--- src/rtl/noc_host_bridge.sv ---
// Host bridge on the mesh external NoC port: packs host write commands into
// head/body/tail flits and unpacks inbound flits into tagged payload beats.
module noc_host_bridge #(
  parameter int         FLIT_W  = 64,
  parameter logic [3:0] HOST_ID = 4'hF,
  parameter int         ERR_W   = 8
) (
  input  logic              clk,
  input  logic              rst_n,
  input  logic              cmd_valid,
  output logic              cmd_ready,
  input  logic [3:0]        cmd_dest,
  input  logic [31:0]       cmd_addr,
  input  logic [7:0]        cmd_len,
  input  logic              wd_valid,
  output logic              wd_ready,
  input  logic [31:0]       wd_data,
  output logic [FLIT_W-1:0] noc_tx_flit,
  output logic              noc_tx_valid,
  input  logic              noc_tx_ready,
  input  logic [FLIT_W-1:0] noc_rx_flit,
  input  logic              noc_rx_valid,
  output logic              noc_rx_ready,
  output logic              rsp_valid,
  input  logic              rsp_ready,
  output logic [31:0]       rsp_data,
  output logic [3:0]        rsp_src,
  output logic              rsp_last,
  output logic              rsp_empty,
  output logic              tx_busy,
  output logic [ERR_W-1:0]  err_cnt
);

  typedef enum logic {TX_IDLE, TX_BODY} tx_state_t;
  typedef enum logic {RX_WAIT_HEAD, RX_PAYLOAD} rx_state_t;

  localparam logic [1:0] T_BODY   = 2'b00;
  localparam logic [1:0] T_HEAD   = 2'b01;
  localparam logic [1:0] T_TAIL   = 2'b10;
  localparam logic [1:0] T_SINGLE = 2'b11;

  tx_state_t  tx_state;
  rx_state_t  rx_state;
  logic       active;
  logic [3:0] tx_dest;
  logic [7:0] tx_len;
  logic [7:0] tx_idx;
  logic [3:0] rx_src;
  logic       tx_free;
  logic       rsp_free;
  logic       cmd_fire;
  logic       wd_fire;
  logic       rx_fire;
  logic       rx_err;
  logic       tx_last_word;
  logic [1:0] rx_type;
  logic       rx_unused;

  // Handshakes stay low while in reset and for the first cycle after release.
  always_ff @(posedge clk or negedge rst_n) begin
    if (!rst_n) active <= 1'b0;
    else        active <= 1'b1;
  end

  assign tx_free      = !noc_tx_valid || noc_tx_ready;
  assign cmd_ready    = active && (tx_state == TX_IDLE) && tx_free;
  assign wd_ready     = active && (tx_state == TX_BODY) && tx_free;
  assign cmd_fire     = cmd_valid && cmd_ready;
  assign wd_fire      = wd_valid && wd_ready;
  assign tx_last_word = (tx_idx == tx_len - 8'd1);
  assign tx_busy      = (tx_state != TX_IDLE) || noc_tx_valid;

  always_ff @(posedge clk or negedge rst_n) begin
    if (!rst_n) begin
      tx_state     <= TX_IDLE;
      noc_tx_valid <= 1'b0;
      noc_tx_flit  <= '0;
      tx_dest      <= '0;
      tx_len       <= '0;
      tx_idx       <= '0;
    end else begin
      if (noc_tx_ready) noc_tx_valid <= 1'b0;
      case (tx_state)
        TX_IDLE: if (cmd_fire) begin
          tx_dest      <= cmd_dest;
          tx_len       <= cmd_len;
          tx_idx       <= '0;
          noc_tx_valid <= 1'b1;
          noc_tx_flit  <= {(cmd_len == 8'd0) ? T_SINGLE : T_HEAD, cmd_dest, HOST_ID,
                           cmd_len, 14'd0, cmd_addr};
          if (cmd_len != 8'd0) tx_state <= TX_BODY;
        end
        TX_BODY: if (wd_fire) begin
          noc_tx_valid <= 1'b1;
          noc_tx_flit  <= {tx_last_word ? T_TAIL : T_BODY, tx_dest, HOST_ID,
                           14'd0, tx_idx, wd_data};
          tx_idx       <= tx_idx + 8'd1;
          if (tx_last_word) tx_state <= TX_IDLE;
        end
      endcase
    end
  end

  // Headers are absorbed without a beat, so they may pass while the rsp slot is full.
  assign rx_type      = noc_rx_flit[63:62];
  assign rsp_free     = !rsp_valid || rsp_ready;
  assign noc_rx_ready = active && (rsp_free || (rx_state == RX_WAIT_HEAD && rx_type == T_HEAD));
  assign rx_fire      = noc_rx_valid && noc_rx_ready;
  assign rx_err       = ((rx_state == RX_PAYLOAD) == rx_type[0]);
  assign rx_unused    = ^{noc_rx_flit[61:58], noc_rx_flit[53:32]};

  always_ff @(posedge clk or negedge rst_n) begin
    if (!rst_n) begin
      rx_state  <= RX_WAIT_HEAD;
      rx_src    <= '0;
      rsp_valid <= 1'b0;
      rsp_data  <= '0;
      rsp_src   <= '0;
      rsp_last  <= 1'b0;
      rsp_empty <= 1'b0;
      err_cnt   <= '0;
    end else begin
      if (rsp_ready) rsp_valid <= 1'b0;
      if (rx_fire) begin
        if (rx_err && err_cnt != '1) err_cnt <= err_cnt + {{(ERR_W-1){1'b0}}, 1'b1};
        case (rx_type)
          T_HEAD: begin
            rx_src   <= noc_rx_flit[57:54];
            rx_state <= RX_PAYLOAD;
          end
          T_SINGLE: begin
            rsp_valid <= 1'b1;
            rsp_data  <= '0;
            rsp_src   <= noc_rx_flit[57:54];
            rsp_last  <= 1'b1;
            rsp_empty <= 1'b1;
            rx_state  <= RX_WAIT_HEAD;
          end
          default: if (rx_state == RX_PAYLOAD) begin
            rsp_valid <= 1'b1;
            rsp_data  <= noc_rx_flit[31:0];
            rsp_src   <= rx_src;
            rsp_last  <= (rx_type == T_TAIL);
            rsp_empty <= 1'b0;
            if (rx_type == T_TAIL) rx_state <= RX_WAIT_HEAD;
          end
        endcase
      end
    end
  end

endmodule

--- config.mk ---
export PLATFORM = ihp-sg13g2
export DESIGN_NAME = noc_host_bridge
export DESIGN_NICKNAME = d
export VERILOG_FILES = /design/src/rtl/noc_host_bridge.sv
export SDC_FILE = /design/constraint.sdc
export NUM_CORES = 1
export LEC_CHECK = 0
export BUFFER_PORTS_ARGS = -buffer_cell sg13g2_buf_2
export CAP_MARGIN = 30
export CELL_PAD_IN_SITES_DETAIL_PLACEMENT = 1
export CELL_PAD_IN_SITES_GLOBAL_PLACEMENT = 2
export CORE_MARGIN = 20
export CORE_UTILIZATION = 29
export CTS_BUF_LIST = sg13g2_buf_4 sg13g2_buf_8 sg13g2_buf_16
export DETAILED_ROUTE_END_ITERATION = 6
export PLACE_DENSITY_LB_ADDON = 0.1
export SYNTH_ARGS = -nofsm -noshare
export SYNTH_HDL_FRONTEND = slang
export SYNTH_SLANG_ARGS = --single-unit
--- constraint.sdc ---
create_clock -name clk -period 1.2 [get_ports clk]
set_input_delay 0.24 -clock clk [delete_from_list [all_inputs] [get_ports clk]]
set_output_delay 0.24 -clock clk [all_outputs]
set_load 0.01 [all_outputs]
==> parameters.txt, run 1 <==
Parameter                              Value

GRT
  Overflow after GRT ... 0
  Pin count of the biggest net entering global routing ... 17
  Via count of the first global-routing pass ... 5724
  GRT Overall Usage ... 0.0708
  Number of antenna violations at the first check in global routing ... 0
  First-pass GRT wire length ... between 40000 and 50000 um

Clocking
  Source-to-sink clock delay at the later pin of the worst-skew pair ... 0.37 ns
  CTS H-tree lvls ... 5
  Number of buffers created by CTS ... 49
  Root buffer cell ... sg13g2_buf_8
  Max Buffers Root-to-Sink ... 3
  Post-CTS Hold Buffers ... 0
  Clock transition at the register clock pins on the worst setup and hold paths after CTS ... 0.03 ns
  Number of sinks on the clock net ... 130
  Clock tree from TritonCTS ... built

Finish
  Most common library cell in the layout ignoring fill and taps ... sg13g2_buf_2
  Number of antenna diodes ... 0
  Fraction of final layout cells with drive strength greater than 1 ... 0.390
  P&R area growth vs syn ... 44.3%
  Commonest cells after routing, fill and taps aside ... sg13g2_buf_2, sg13g2_dfrbpq_1, sg13g2_nand2_1, sg13g2_buf_1, sg13g2_buf_8
  Number of nets at the end of the flow ... 1101

Synth
  Post-Syn Instances ... 584
  Synth unique cells ... 32
  Total number of yosys warnings ... 1
  Synthesized area per cell ... 18.5 um^2
  Flip-flop and latch count after synthesis ... 130
  Netlist area before placement ... 10800 um^2
  Sequential cell area fraction in the yosys report ... 0.589

STA
  Final setup TNS ... -0.726 ns
  Max-slew headroom ... 0.903
  Final period util ... 1.07
  Final worst path period need ... 1.29 ns
  Number of max-slew violations in the final report ... 0
  Least setup slack across all paths after layout ... -0.0891 ns
  Timing-limited maximum frequency ... approximately 780 MHz
  Final setup vio count ... 39
  Layout Skew ... approximately 0.0049 ns
  Unrepaired setup endpoints after global routing ... yes
  Pins over their fanout limit ... 1
  Slew of the pin with the lowest slew margin ... 0.243 ns
  Final Hold Viols ... 0

Drt
  WL Metal4 ... 159 um
  Final wirelength ... 29400 um
  Post-detailed-route DRC marker count ... 0
  Antenna-violating nets left ... 0
  First-pass DRT Iterations ... 4
  Detail-routed net length per standard cell ... 30.9 um
  Per-cell via count in the routed design ... 5.47
  Metal2 WL ... 17400 um
  Vias after detailed routing ... 5221
  Number of DRC violations after detailed-routing iteration 0 ... 179
  Highest routed metal layer ... Metal4
  WL Metal3 ... around 12000 um

Critical path
  Highest fanout seen on the critical path ... 2
  Critical Path Most Common Cell ... sg13g2_buf_1
  CP Data Required Time ... 0.96 ns
  Sequence of cells on the critical path ... nor2b_2 -> buf_1 -> o21ai_1 -> buf_1 -> and2_2 -> buf_8
  Critical path buffers and inverters ... 3
  Sort of element at the end of the critical path ... output port
  Cell type of the slowest stage on the worst timing path ... sg13g2_dfrbpq_1
  CP delay by family, top ... buffers and inverters
  Delay contributed by the slowest stage of the critical path ... 0.18 ns
  Startpoint type of the worst setup path ... register
  Startpoint-to-endpoint class of the critical path ... register to output port
  CP arrival ... 1.05 ns

Die
  Total I/O pin count ... 263
  Chip Width ... 233 um
  Vertical die dimension ... 233 um
  Floorplan die area ... 54300 um^2
  Tapcells ... 0
  Starting Density ... 0.297
  Placeable core area ... ~36000 um^2
  Total number of placement rows ... 50

Pwr
  Peak VDD IR ... 15.8 mV
  Overall power ... approximately 17 mW
  Standby leakage power ... 1350 nW
  Cell Pwr Density ... 1120 nW/um^2

Run status
  Run status ... finished, violations left
  Violations in the final reports ... max-fanout violations, negative setup slack

Min path
  Hold WC Path Type ... input pin to register

Placed design
  PortBufs ... between 200 and 250
  Post-detail-place hpwl ... around 24000 um
  Routability-driven placement congestion ratio ... 0.563

Job
  Max cap viols ... 0
[metal layers]
metal | global-route usage | vias up
Metal1 | - | 2787
Metal2 | 0.184 | 2397
Metal3 | 0.108 | 37
Metal4 | 0 | 0
Metal5 | 0 | -
[repair_timing]
action,in CTS,in global routing
cloned,0,0
setup buffers,15,18
pin swaps,2,43
resized for setup,15,58
setup endpoints to repair,18,92
[synth_stat cells, drive strengths merged]
master | number | area share
nand3 | 7 | 0.0059
nand4 | 3 | 0.0030
nand2 | 68 | 0.046
mux2 | 27 | 0.045
nor4 | 4 | 0.0050
tiehi | 1 | 0.00067
nor2 | 12 | 0.0081
a21o | 2 | 0.0023
and3 | 2 | 0.0023
dfrbpq | 130 | 0.59
nor2b | 41 | 0.034
nor3 | 8 | 0.0094
and2 | 5 | 0.0042
inv | 52 | 0.026
xor2 | 7 | 0.0094
a21oi | 42 | 0.035
or2 | 2 | 0.0017
a22oi | 45 | 0.045
buf | 49 | 0.053
nand3b | 2 | 0.0023
xnor2 | 14 | 0.019
tielo | 1 | 0.00067
nand2b | 9 | 0.0091
o21ai | 51 | 0.043
[power breakdown]
group | internal, mW | switching (mW)
registers | 7.72 | 0.535
logic | 1.80 | 1.86
clock network | 3.95 | 1.58
total | 13.5 | 3.98
[metrics by stage]
step	cells	hold slack, ns	cell area, um^2	utilization	setup slack (ns)
6_report	954	0.0556	15600	0.429	-0.0891
5_1_grt	954	0.0210	15600	0.429	-0.164
4_1_cts	939	0.0110	15100	0.414	-0.0461
3_5_place_dp	874	0.275	13400	0.368	-0.133
3_3_place_gp	874	0.271	13400	0.368	-0.0964
2_1_floorplan	589	0.287	10800	-	0.0175
[worst reg2reg max path, stage by stage (launching register included)]
cell,delay (ns)
sg13g2_dfrbpq_1,0.18
sg13g2_nor2b_2,0.09
sg13g2_buf_1,0.07
sg13g2_o21ai_1,0.05
sg13g2_buf_1,0.10
sg13g2_and3_2,0.18
sg13g2_o21ai_1,0.10
sg13g2_buf_8,0.14
sg13g2_buf_16,0.09
sg13g2_a22oi_1,0.09
sg13g2_inv_1,0.05
[final cells by class]
class | count | area (um^2)
flip-flops and latches | 130 | 6380
inverters | 52 | 283
fillers | 2470 | 20800
repair buffers | 363 | 3750
clock inverters | 2 | 10.9
clock buffers | 49 | 1500
tie cells | 7 | 50.8
multi-input cells | 351 | 3630
[registers in the layout, indices dropped and copies added (netlist names)]
register      count
noc_tx_flit      55
rsp_src           4
noc_tx_valid      1
rsp_last          1
rsp_valid         1
tx_len            8
rsp_empty         1
rx_src            4
err_cnt           8
active            1
tx_state          1
rx_state          1
tx_idx            8
rsp_data         32
tx_dest           4
[final timing paths]
kind,start,depth (start not counted),end,slack [ns]
max,rsp_valid,6,noc_rx_ready,-0.09
min,noc_rx_flit[30],3,rsp_data[30],0.06
max in group asynchronous,rst_n,3,tx_idx[3],0.68
max reg2reg,rsp_valid,10,rsp_data[25],-0.05
min reg2reg,noc_tx_flit[25],2,noc_tx_flit[25],0.28
min in group asynchronous,rst_n,1,noc_tx_flit[36],0.15
[cell families after synthesis]
kind of cell	share of synthesized area
AO/OA/AOI/OAI	0.126
XOR/XNOR	0.0282
buffers and inverters	0.0791
flip-flops	0.589
multiplexers	0.0453
other	0.00134
AND/OR/NAND/NOR	0.131
(Power assumes the default switching activity.)
==> inputs of run 2 (changes only) <==
--- a/config.mk
+++ b/config.mk
@@ -13,6 +13,7 @@
 export CORE_UTILIZATION = 29
 export CTS_BUF_LIST = sg13g2_buf_4 sg13g2_buf_8 sg13g2_buf_16
 export DETAILED_ROUTE_END_ITERATION = 6
+export MAX_ROUTING_LAYER = Metal4
 export PLACE_DENSITY_LB_ADDON = 0.1
 export SYNTH_ARGS = -nofsm -noshare
 export SYNTH_HDL_FRONTEND = slang
==> parameters.txt, run 2 (same netlist as run 1, synthesis figures left out) <==
Parameter                              Value

Run status
  Run status ... finished, violations left
  Violations in the final reports ... max-fanout violations, negative setup slack

Clocking
  Max Buffers Root-to-Sink ... 3
  Clock transition at the register clock pins on the worst setup and hold paths after CTS ... 0.02 ns
  Root buffer cell ... sg13g2_buf_8
  Source-to-sink clock delay at the later pin of the worst-skew pair ... 0.37 ns
  Number of buffers created by CTS ... 49
  CTS H-tree lvls ... 5
  Number of sinks on the clock net ... 130
  Clock tree from TritonCTS ... built
  Post-CTS Hold Buffers ... 0

Finish
  Flip-flop count of the largest register, all copies and words added ... 55
  P&R area growth vs syn ... 44.4%
  Register area ... between 6000 and 7000 um^2
  Registers with the highest flip-flop counts ... noc_tx_flit: 55 flops, rsp_data: 32 flops
  Fillcell total ... 2474
  Largest reg by FF count ... noc_tx_flit
  Number of antenna diodes ... 0
  Footprint of the multi-input gates ... between 3000 and 4000 um^2
  Number of nets at the end of the flow ... 1101
  Fraction of final layout cells with drive strength greater than 1 ... 0.393
  Total non-filler cell area in the finished layout ... between 15000 and 20000 um^2
  Most common library cell in the layout ignoring fill and taps ... sg13g2_buf_2
  Commonest cells after routing, fill and taps aside ... sg13g2_buf_2, sg13g2_dfrbpq_1, sg13g2_nand2_1

Pwr
  Share of total power consumed by net switching ... 0.228
  Standby leakage power ... around 1300 nW
  Cell Pwr Density ... 1120 nW/um^2
  Overall power ... 17.4 mW
  Relative contribution of combinational cells to total power ... 0.210
  Internal power ... 13.5 mW
  Share of power burned in the clock network ... 0.317
  Peak VDD IR ... approximately 27 mV
  Net switching power ... 3.98 mW
  Sequential group share of total power ... 0.473

Die
  Chip Width ... roughly 230 um
  Placeable core area ... 36400 um^2
  Total I/O pin count ... 263
  Tapcells ... 0
  Vertical die dimension ... approximately 230 um
  Total number of placement rows ... 50
  Starting Density ... 0.297
  Floorplan die area ... approximately 54000 um^2

STA
  Final period util ... 1.08
  Max-slew headroom ... 0.902
  Final worst path period need ... 1.30 ns
  Timing-limited maximum frequency ... 772 MHz
  Final Hold Viols ... 0
  Worst hold margin ... 0.0530 ns
  Unrepaired setup endpoints after global routing ... yes
  Pins over their fanout limit ... 1
  Slew of the pin with the lowest slew margin ... about 0.25 ns
  Least setup slack across all paths after layout ... -0.0958 ns
  Layout Skew ... between 0.006 and 0.007 ns
  Final setup TNS ... -1.04 ns
  Number of max-slew violations in the final report ... 0
  Final setup vio count ... 40

Drt
  Post-detailed-route DRC marker count ... 0
  Number of DRC violations after detailed-routing iteration 0 ... 163
  First-pass DRT Iterations ... 4
  Per-cell via count in the routed design ... 5.44
  Vias after detailed routing ... roughly 5200
  Final wirelength ... a little under 30000 um
  Antenna-violating nets left ... 0
  Detail-routed net length per standard cell ... 30.9 um

Critical path
  Delay contributed by the slowest stage of the critical path ... 0.18 ns
  Highest fanout seen on the critical path ... 2
  Sort of element at the end of the critical path ... output port
  Critical Path Most Common Cell ... sg13g2_buf_1
  CP Data Required Time ... 0.96 ns
  Sequence of cells on the critical path ... nor2b_2 -> buf_1 -> o21ai_1 -> buf_1 -> and2_2 -> buf_8
  Startpoint-to-endpoint class of the critical path ... register to output port
  Cell type of the slowest stage on the worst timing path ... sg13g2_dfrbpq_1
  Startpoint type of the worst setup path ... register
  CP arrival ... 1.06 ns

GRT
  Number of antenna violations at the first check in global routing ... 0
  Via count of the first global-routing pass ... 5765
  Overflow after GRT ... 0
  Pin count of the biggest net entering global routing ... 17
  First-pass GRT wire length ... 43600 um
  GRT Overall Usage ... 0.0981

Placed design
  DP Area ... 13400 um^2
  PortBufs ... 230
  Placement Setup Slack ... -0.133 ns
  Routability-driven placement congestion ratio ... 0.704
  Post-detail-place hpwl ... about 24000 um

Min path
  Hold WC Path Type ... input pin to register

Job
  Max cap viols ... 0
run 2: cell types whose count changed in the layout (fill, tap and decap cells not counted):
cell,change
sg13g2_buf_8,-2
sg13g2_buf_16,+1
sg13g2_buf_1,-3
sg13g2_buf_2,+4
run 2: path summary, 6_finish.rpt:
check                                      from         endpoint  slack [ns]  cells after the start
worst max-delay path                  rsp_valid     noc_rx_ready        -0.1                      6
worst min-delay path             noc_rx_flit[7]      rsp_data[7]        0.05                      3
worst max register to register        rsp_valid     rsp_data[25]       -0.05                     10
worst min register to register  noc_tx_flit[25]  noc_tx_flit[25]        0.28                      2
max in group asynchronous                 rst_n        tx_idx[3]        0.68                      3
min in group asynchronous                 rst_n  noc_tx_flit[36]        0.16                      1
run 2: per-stage QoR:
stage	instances	utilization
finish	954	0.429
global route	954	0.429
CTS	939	0.414
detailed placement	874	0.368
global placement	874	0.368
floorplan	589	-
run 2: worst max-delay path: cells and delay by family (launching register included):
family	cells	cell delay [ns]
buffers and inverters	3	0.23
AO/OA/AOI/OAI	1	0.06
AND/OR/NAND/NOR	2	0.21
flip-flops	1	0.18
run 2: power by group through the flow:
stage / combinational (mW) / sequential, mW / clock, mW
floorplan: 1.66 / 8.36 / 0
global placement: 3.42 / 8.25 / 0
detailed placement: 3.51 / 8.29 / 0
CTS: 3.57 / 8.26 / 5.62
global route: 4.08 / 8.38 / 5.82
finish: 3.66 / 8.26 / 5.53
run 2: area by class of cell:
cell class | count | area share
clock buffer | 49 | 0.0963
clock inverter | 2 | 0.000697
inverter | 52 | 0.0181
multi-input combinational | 351 | 0.232
sequential | 130 | 0.408
tie | 7 | 0.00325
timing repair buffer | 363 | 0.241
run 2: what timing repair did:
action                     in CTS  in global routing
resized for setup              15                 63
setup endpoints to repair      18                 92
pin swaps                       2                 43
setup buffers                  15                 17
run 2: per-layer routing:
metal | global-route usage | wire length, um | vias up
Metal2 | 0.183 | 17300 | 2383
Metal4 | 0 | 213 | 0
Metal1 | - | - | 2786
Metal5 | - | 0 | -
Metal3 | 0.108 | 11900 | 25
==> inputs of run 3 (changes only) <==
--- a/config.mk
+++ b/config.mk
@@ -13,6 +13,7 @@
 export CORE_UTILIZATION = 29
 export CTS_BUF_LIST = sg13g2_buf_4 sg13g2_buf_8 sg13g2_buf_16
 export DETAILED_ROUTE_END_ITERATION = 6
+export HOLD_SLACK_MARGIN = 0.15
 export MAX_ROUTING_LAYER = Metal4
 export PLACE_DENSITY_LB_ADDON = 0.1
 export SYNTH_ARGS = -nofsm -noshare
==> constraint.sdc (replaced) <==
create_clock -name clk -period 1.2 [get_ports clk]
set_input_delay 0.24 -clock clk [delete_from_list [all_inputs] [get_ports clk]]
set_output_delay 0.24 -clock clk [all_outputs]
set_load 0.05 [all_outputs]
==> parameters.txt, run 3 (same netlist as run 1, synthesis figures left out) <==
Parameter                              Value

Finish
  Most common library cell in the layout ignoring fill and taps ... sg13g2_buf_2
  Largest reg by FF count ... noc_tx_flit
  Number of antenna diodes ... 0
  Registers with the highest flip-flop counts ... noc_tx_flit: 55 flops, rsp_data: 32 flops
  Flip-flop count of the largest register, all copies and words added ... 55
  Commonest cells after routing, fill and taps aside ... sg13g2_buf_2, sg13g2_dfrbpq_1, sg13g2_dlygate4sd3_1
  Total non-filler cell area in the finished layout ... 17100 um^2
  Utilization after layout ... 0.469
  P&R area growth vs syn ... 57.8%
  Number of nets at the end of the flow ... 1189
  Final std cells w/o fill ... 1046
  Fraction of final layout cells with drive strength greater than 1 ... 0.338

Drt
  First-pass DRT Iterations ... 4
  Detail-routed net length per standard cell ... 29.7 um
  Per-cell via count in the routed design ... 5.31
  Vias after detailed routing ... between 5000 and 6000
  Antenna-violating nets left ... 0
  Number of DRC violations after detailed-routing iteration 0 ... 216
  Final wirelength ... between 30000 and 40000 um
  Post-detailed-route DRC marker count ... 0

STA
  Final period util ... 1.03
  Number of max-slew violations in the final report ... 0
  Final worst path period need ... 1.23 ns
  Layout Skew ... 0.00551 ns
  Max-slew headroom ... 0.922
  Unrepaired setup endpoints after global routing ... yes
  Final Hold Viols ... 0
  Slew of the pin with the lowest slew margin ... 0.195 ns
  Least setup slack across all paths after layout ... -0.0324 ns
  Final setup vio count ... 2
  Final setup TNS ... -0.0368 ns
  Pins over their fanout limit ... 1
  Timing-limited maximum frequency ... 811 MHz

Placed design
  Placement Setup Slack ... -0.117 ns
  Cells after DPL ... 870
  Post-detail-place hpwl ... between 20000 and 25000 um
  Routability-driven placement congestion ratio ... 0.721
  DP Area ... ~13000 um^2
  PortBufs ... 230

Clocking
  Max Buffers Root-to-Sink ... 3
  Number of sinks on the clock net ... 130
  Number of buffers created by CTS ... 49
  Clock transition at the register clock pins on the worst setup and hold paths after CTS ... 0.02 ns
  Root buffer cell ... sg13g2_buf_8
  Source-to-sink clock delay at the later pin of the worst-skew pair ... 0.37 ns
  CTS H-tree lvls ... 5
  Clock tree from TritonCTS ... built

Critical path
  CP Data Required Time ... 0.96 ns
  Sort of element at the end of the critical path ... output port
  Cell type of the slowest stage on the worst timing path ... sg13g2_dfrbpq_2
  Startpoint-to-endpoint class of the critical path ... register to output port
  CP arrival ... slightly below 1 ns
  Delay contributed by the slowest stage of the critical path ... 0.18 ns
  Sequence of cells on the critical path ... nor2b_2 -> o21ai_1 -> buf_1 -> and2_1 -> buf_8
  Critical R2R Capture ... rx_src[3]
  Depth of the worst register-to-register path ... 8
  Reg-to-reg critical path startpoint ... rsp_valid
  Highest fanout seen on the critical path ... 2
  Startpoint type of the worst setup path ... register
  Register-to-register setup slack ... 0 ns

GRT
  Overflow after GRT ... 0
  Metal4 usage ... 0
  GRT Metal3 Usage ... 0.109
  Via count of the first global-routing pass ... 6264
  Peak-usage layer in the global routing report ... Metal2
  Global-route track usage on Metal2 ... 0.202
  Pin count of the biggest net entering global routing ... 17
  Number of antenna violations at the first check in global routing ... 0
  GRT Overall Usage ... 0.104
  First-pass GRT wire length ... 46600 um

Die
  Chip Width ... 233 um
  Vertical die dimension ... between 200 and 250 um
  Starting Density ... 0.297
  Total I/O pin count ... 263
  Total number of placement rows ... 50
  Tapcells ... 0
  Floorplan die area ... 54300 um^2
  Placeable core area ... about 36000 um^2

Min path
  Hold WC Path Type ... input pin to register
  Startpoint of the tightest hold check path ... noc_tx_ready
  Endpoint of the worst hold path ... noc_tx_valid
  Cell depth of the worst min-delay path ... 4

Pwr
  Cell Pwr Density ... around 1100 nW/um^2
  Peak VDD IR ... 15.1 mV
  Standby leakage power ... roughly 1300 nW

Run status
  Run status ... finished, violations left
  Violations in the final reports ... max-fanout violations, negative setup slack

Job
  Max cap viols ... 0
## run 3: changes by cell type in the layout (fill, tap and decap cells not counted), moves of 2 or more
cell,change
sg13g2_and2_2,-3
sg13g2_dlygate4sd3_1,+112
sg13g2_nor2_2,-2
sg13g2_dfrbpq_1,-6
sg13g2_buf_1,-6
sg13g2_and2_1,+3
sg13g2_inv_1,+4
sg13g2_nor2_1,+2
sg13g2_buf_4,+4
sg13g2_buf_2,-17
sg13g2_dfrbpq_2,+6
sg13g2_buf_16,-6
## run 3: final cells by class
cell class                      instances  area, um^2
Clock buffer                           49        1500
Clock inverter                          6        32.7
Fill cell                            2420       19300
Inverter                               52         283
Multi-Input combinational cell        351        3600
Sequential cell                       130        6390
Tie cell                                7        50.8
Timing Repair Buffer                  451        5210
## run 3: power by group
part	total (mW)	switching, mW	internal, mW
logic	5.41	3.41	2.00
clock network	5.56	1.60	3.96
registers	8.29	0.559	7.73
total	19.3	5.57	13.7
## run 3: critical path, delay by kind of cell, from the launching register on
family                 cells  cell delay (ns)
and+or+nand+nor            2             0.21
DFF                        1             0.18
buffers and inverters      2             0.17
AOI/OAI and AO/OA          1             0.07
## run 3: stage by stage
stage | hold WS (ns) | power (mW)
after CTS | 0.158 | 19.3
after global routing | 0.170 | 20.1
after floorplan | 0.299 | 11.6
after global placement | 0.271 | 13.3
after detailed placement | 0.274 | 13.4
final | 0.177 | 19.3
## run 3: routing by layer
metal,part of all wire,up-vias,wire (um)
Metal1,-,2964,-
Metal3,0.39,30,12200
Metal5,0,-,0
Metal4,0.0071,0,220
Metal2,0.60,2565,18700
## run 3: what timing repair did
| item | CTS | global route |
|---|---|---|
| gates cloned | 0 | 0 |
| pin swaps | 0 | 8 |
| setup endpoints to repair | 5 | 56 |
| hold buffers | 112 | 0 |
| gates resized for setup | 11 | 18 |
| setup buffers | 3 | 6 |
| endpoints found under the hold margin | 98 | 0 |
## run 3: worst max-delay path by stage
stage / slack, ns / startpoint / endpoint
after floorplan: 0.01 / noc_tx_ready / tx_len[4]
after global placement: -0.07 / noc_rx_flit[63] / err_cnt[3]
after detailed placement: -0.12 / noc_rx_flit[63] / rx_src[3]
after CTS: -0.07 / rsp_valid / noc_rx_ready
after global routing: -0.13 / rsp_valid / noc_rx_ready
final: -0.03 / rsp_valid / noc_rx_ready
